[src/rtl/rx_edge_bit_sampler.sv]
// UART RX oversampling stage: edge/bit counters plus 3-sample majority-vote bit recovery.
// Optional: define RX_SAMPLE_NOISE_FLAG_EN to add the registered sample_noise output.
module rx_edge_bit_sampler #(
  parameter int PRESCALE_W = 6,
  parameter int BIT_CNT_W  = 4
) (
  input  logic                  CLK,
  input  logic                  RST,
  input  logic                  RX_IN,
  input  logic [PRESCALE_W-1:0] Prescale,
  input  logic                  enable,
  input  logic                  data_samp_en,
  output logic [PRESCALE_W-1:0] edge_cnt,
  output logic [BIT_CNT_W-1:0]  bit_cnt,
  output logic                  sampled_bit,
  output logic                  sample_done
`ifdef RX_SAMPLE_NOISE_FLAG_EN
  ,
  output logic                  sample_noise
`endif
);

  localparam logic [PRESCALE_W-1:0] PRESC_RST = PRESCALE_W'(16);
  localparam logic [PRESCALE_W-1:0] ONE       = PRESCALE_W'(1);

  logic [PRESCALE_W-1:0] r_presc_q;
  logic [PRESCALE_W-1:0] r_edge_cnt;
  logic [BIT_CNT_W-1:0]  r_bit_cnt;
  logic [2:0]            r_samples;
  logic                  r_sampled_bit;
  logic                  r_sample_done;

  logic [PRESCALE_W-1:0] w_mid;
  logic                  w_wrap;
  logic                  w_bit_sat;
  logic                  w_samp_pt;
  logic                  w_vote_pt;
  logic                  w_majority;
  logic                  w_noise;

  always_comb begin
    w_mid     = r_presc_q >> 1;
    w_wrap    = (r_edge_cnt == r_presc_q);
    w_bit_sat = (r_bit_cnt == '1);
    // Sampling is gated by enable so a frame aborted at a sample point yields no strobe.
    w_samp_pt = enable && data_samp_en &&
                ((r_edge_cnt == w_mid - ONE) || (r_edge_cnt == w_mid) ||
                 (r_edge_cnt == w_mid + ONE));
    w_vote_pt = enable && data_samp_en && (r_edge_cnt == w_mid + ONE);
    // NOTE: the third vote is the live RX_IN, not a register, so the result lands one edge after mid+1.
    w_majority = (r_samples[1] & r_samples[0]) | (r_samples[1] & RX_IN) |
                 (r_samples[0] & RX_IN);
    w_noise    = (r_samples[1] | r_samples[0] | RX_IN) &
                 ~(r_samples[1] & r_samples[0] & RX_IN);
  end

  // NOTE: all state uses non-blocking assignments so every register sees pre-edge values.
  always_ff @(posedge CLK) begin
    if (RST) begin
      r_presc_q  <= PRESC_RST;
      r_edge_cnt <= '0;
      r_bit_cnt  <= '0;
    end else if (!enable) begin
      r_presc_q  <= Prescale;
      r_edge_cnt <= '0;
      r_bit_cnt  <= '0;
    end else if (w_wrap) begin
      r_edge_cnt <= ONE;
      if (!w_bit_sat) r_bit_cnt <= r_bit_cnt + 1'b1;
    end else begin
      r_edge_cnt <= r_edge_cnt + ONE;
    end
  end

  always_ff @(posedge CLK) begin
    if (RST) begin
      r_samples     <= 3'b111;
      r_sampled_bit <= 1'b1;
      r_sample_done <= 1'b0;
    end else begin
      r_sample_done <= w_vote_pt;
      if (w_samp_pt) r_samples <= {r_samples[1:0], RX_IN};
      if (w_vote_pt) r_sampled_bit <= w_majority;
    end
  end

`ifdef RX_SAMPLE_NOISE_FLAG_EN
  logic r_sample_noise;

  always_ff @(posedge CLK) begin
    if (RST)            r_sample_noise <= 1'b0;
    else if (w_vote_pt) r_sample_noise <= w_noise;
  end

  assign sample_noise = r_sample_noise;
`else
  logic w_noise_unused;
  assign w_noise_unused = w_noise;
`endif

  assign edge_cnt    = r_edge_cnt;
  assign bit_cnt     = r_bit_cnt;
  assign sampled_bit = r_sampled_bit;
  assign sample_done = r_sample_done;

endmodule

[config.mk]
export PLATFORM = asap7
export DESIGN_NAME = rx_edge_bit_sampler
export DESIGN_NICKNAME = d
export VERILOG_FILES = /design/src/rtl/rx_edge_bit_sampler.sv
export SDC_FILE = /design/constraint.sdc
export NUM_CORES = 1
export LEC_CHECK = 0
export BUFFER_PORTS_ARGS = -buffer_cell BUFx2_ASAP7_75t_R
export CORE_MARGIN = 1
export CORE_UTILIZATION = 40
export CORNER = TC
export DETAILED_ROUTE_END_ITERATION = 8
export GPL_ROUTABILITY_DRIVEN = 0
export HOLD_SLACK_MARGIN = 15.0
export MAX_ROUTING_LAYER = M5
export PLACE_DENSITY_LB_ADDON = 0.3
export SETUP_SLACK_MARGIN = 5.0
export SYNTH_ARGS = -nofsm -noshare
export SYNTH_HDL_FRONTEND = slang
export SYNTH_SLANG_ARGS = --single-unit
[constraint.sdc]
# times in ps, capacitances in fF
create_clock -name CLK -period 650 [get_ports CLK]
set_clock_uncertainty 15 [all_clocks]
set_input_delay 65 -clock CLK [delete_from_list [all_inputs] [get_ports CLK]]
set_output_delay 65 -clock CLK [all_outputs]
set_load 2 [all_outputs]
==> impl_metrics.csv <==
group,metric,value,unit
floorplanning,coreArea,43.7,sq um
power_and_ir_drop,p_clk_share,26.9,%
detailed_routing,dr_total_vias,1219,
detailed_routing,drc_errors,0,
clock_tree,clock_tree_from_tritoncts,"done",
floorplanning,std_cell_rows,24,
logic_synthesis,synth_top_cell_area_share,31.3,%
critical_path,critical_path_required,673,ps
logic_synthesis,syn_avg_cell_area,0.124,sq um
global_route,first_global_vias,1297,
detailed_routing,drt_iter0_drc,59,
floorplanning,floorplan.initialDensity,42.5,%
power_and_ir_drop,power.switching_fraction,27.0,%
layout,layout_common_cells,"26 x BUFx2_ASAP7_75t_R, 21 x INVx1_ASAP7_75t_R, 20 x DFFHQNx1_ASAP7_75t_R",
sta,report.final.setup_viol,0,
clock_tree,cts.sink_count,20,
detailed_routing,wirelength,314,microns
sta,final.setup.tns,0,ps
global_route,grt_first_pass_wirelength,539,microns
flow_run,cap_violations,0,
sta,timing_hold_violations_final,0,
placement,port-buffer-count,22,
critical_path,worst-endpoint-arrival,342,ps
sta,fin_crit_sh,49.0,%
clock_tree,cts_setup_buffers,0,
floorplanning,die-height,8.82,microns
logic_synthesis,ys_warn_count,1,
critical_path,cp_max_fo,8,
clock_tree,post_cts_resize_count,0,
sta,max_freq,3140,MHz
detailed_routing,wl_per_cell,1.46,microns
clock_tree,clockRootBuffer,"BUFx2_ASAP7_75t_R",
power_and_ir_drop,net-switching-power,0.0192,mW
power_and_ir_drop,internal-power,0.0519,mW
clock_tree,maximum_level_of_the_cts_h_tree,1,
logic_synthesis,synth.area.top_cells,"DFFHQNx1_ASAP7_75t_R 31%, NAND2x1_ASAP7_75t_R 7.5%, XNOR2x2_ASAP7_75t_R 6.0%, OA211x2_ASAP7_75t_R 5.0%, INVx1_ASAP7_75t_R 4.9%",
placement,place_hpwl,258,microns
clock_tree,cts_buffers,3,
sta,worst-slew-pin-transition,91.6,ps
detailed_routing,detailedRoute.firstPassIterationCount,3,
critical_path,setup.worst_path.class,"reg2reg",
detailed_routing,detail_route.vias_per_cell,5.67,
logic_synthesis,synth_fp_nets,161,
layout,area.growth.synth_to_final,12.9,%
layout,mostFrequentLayoutCell,"BUFx2_ASAP7_75t_R",
sta,setup_repair_after_global_routing_missed_its_margin,"false",
layout,layout-drive-gt1-share,38.3,%
power_and_ir_drop,p_seq_share,55.7,%
critical_path,worst-r2r-cell-count,6,
min_path,timing.hold.worst.class,"in2reg",
clock_tree,clock_tree.buffer_depth,2,
layout,fillers,225,
power_and_ir_drop,comb_power_share,17.4,%
logic_synthesis,netlist_instances,150,
power_and_ir_drop,worst_vdd_rail_ir_drop,0.695,mV
critical_path,worstSetupStartpointType,"flop",
floorplanning,die_width,8.82,microns
logic_synthesis,combinational_family_with_the_most_area_after_synthesis,"simple AND/OR/NAND/NOR gates",
critical_path,endpoint_kind,"flop",
power_and_ir_drop,power.leakage,18.4,nW
global_route,grt-ovfl-total,0,
sta,slew-limit-headroom,71.4,%
logic_synthesis,synthXorXnorAreaFrac,15.1,%
logic_synthesis,synth_simple_gate_area_share,27.7,%
floorplanning,floorplan.die_area,77.8,sq um
logic_synthesis,yosysUniqueCellTypes,32,
detailed_routing,antenna_left,0,
layout,nNetsFinal,179,
min_path,worst_hold_path.num_cells,2,
global_route,grt_max_degree,16,
sta,final_max_slew_viol_count,0,
power_and_ir_drop,finalPower,0.0712,mW
logic_synthesis,yosysTopAreaCell,"DFFHQNx1_ASAP7_75t_R",
global_route,track_usage,6.95,%
clock_tree,cts.clk_slew.worst_paths,37,ps
logic_synthesis,adder_cell_share_of_the_synthesized_area,0.705,%
logic_synthesis,synth-seq-cells,20,
logic_synthesis,synth_compound_area_share,14.5,%
logic_synthesis,synth.cell_area,18.6,sq um
clock_tree,clock_latency_on_the_worst_skew_pair,47,ps
outcome,outcome,"finished clean",
sta,finalCriticalPeriod,319,ps
floorplanning,num_io_pins,23,
layout,antenna_cell_count,0,
power_and_ir_drop,power_density,3390,nW/um^2
logic_synthesis,yosysSeqAreaShare,31.3,%
-- power groups by stage --
stage | combinational (mW) | clock, mW | sequential [mW]
after global routing | 0.0130 | 0.0203 | 0.0398
final | 0.0124 | 0.0191 | 0.0396
after global placement | 0.0122 | 0 | 0.0412
after detailed placement | 0.0123 | 0 | 0.0413
after CTS | 0.0125 | 0.0193 | 0.0396
after floorplan | 0.0128 | 0 | 0.0396
-- what timing repair did --
action / 4_1_cts / 5_1_grt
hold buffers: 1 / 0
endpoints found under the hold margin: 1 / 0
endpoints found under the setup margin: 0 / 0
-- Yosys cell counts (all sizes together) --
master,count
AO32,1
OR4,3
OR3,9
XNOR2,12
NAND3,1
BUF,10
INV,22
OR5,1
OA211,8
AOI21,4
DFFHQN,20
XOR2,5
AO21,9
NOR2,2
OAI21,2
AO221,1
AND2,5
OR2,8
AND5,2
MAJ,1
NAND2,16
AND4,1
AND3,7
-- per-stage QoR --
stage	setup WS, ps	area (sq um)	hold slack [ps]	util, %	std cells
after floorplan	356	18.6	39.7	-	150
after global placement	333	20.6	41.6	47.1	210
after detailed placement	332	20.6	43.0	47.1	210
after CTS	332	21.0	27.3	48.0	215
after global routing	323	21.0	24.5	48.0	215
final	331	21.0	27.5	48.0	215
-- worst paths after layout --
check | startpoint | endpoint | slack (ps)
setup / recovery | r_presc_q[3] | r_samples[0] | 331
hold / removal | Prescale[5] | r_presc_q[5] | 28
setup reg to reg | r_presc_q[3] | r_samples[0] | 331
hold reg to reg | bit_cnt[3] | bit_cnt[3] | 42
-- kinds of logic after synthesis --
logic type      count (synthesis)
compound gates                 25
flops                          20
buf+inv                        32
simple gates                   55
fa+ha+maj                       1
xor+xnor                       17
-- metal layers --
| layer | vias up | global-route usage (%) | wire length, microns |
|---|---|---|---|
| M5 | 0 | 2.67 | 20 |
| M2 | 642 | 10.9 | 120 |
| M4 | 17 | 1.12 | 13 |
| M6 | 0 | - | 0 |
| M3 | 44 | 11.2 | 159 |
| M1 | 516 | - | - |
| M7 | - | - | 0 |
-- registers in the layout, summed over array words and instances (netlist names) --
signal	cells
r_samples	2
sampled_bit	1
r_presc_q	6
bit_cnt	4
edge_cnt	6
sample_done	1
-- critical path, cell delays in order (launching register included) --
cell	delay [ps]
DFFHQNx1_ASAP7_75t_R	88
XNOR2x1_ASAP7_75t_R	47
OR3x1_ASAP7_75t_R	35
AO21x1_ASAP7_75t_R	21
AO221x1_ASAP7_75t_R	48
AO32x1_ASAP7_75t_R	43
OAI21x1_ASAP7_75t_R	9
-- final cells by class --
class | instances | area [sq um] | share of cell area, %
clock buffer | 4 | 0.335 | 1.60
inverter | 22 | 0.977 | 4.65
multi-input combinational | 98 | 10.8 | 51.4
sequential | 20 | 5.83 | 27.8
tap | 48 | 1.40 | 6.66
timing repair buffer | 23 | 1.68 | 7.98
No activity file was read; power rests on OpenSTA's default activity.
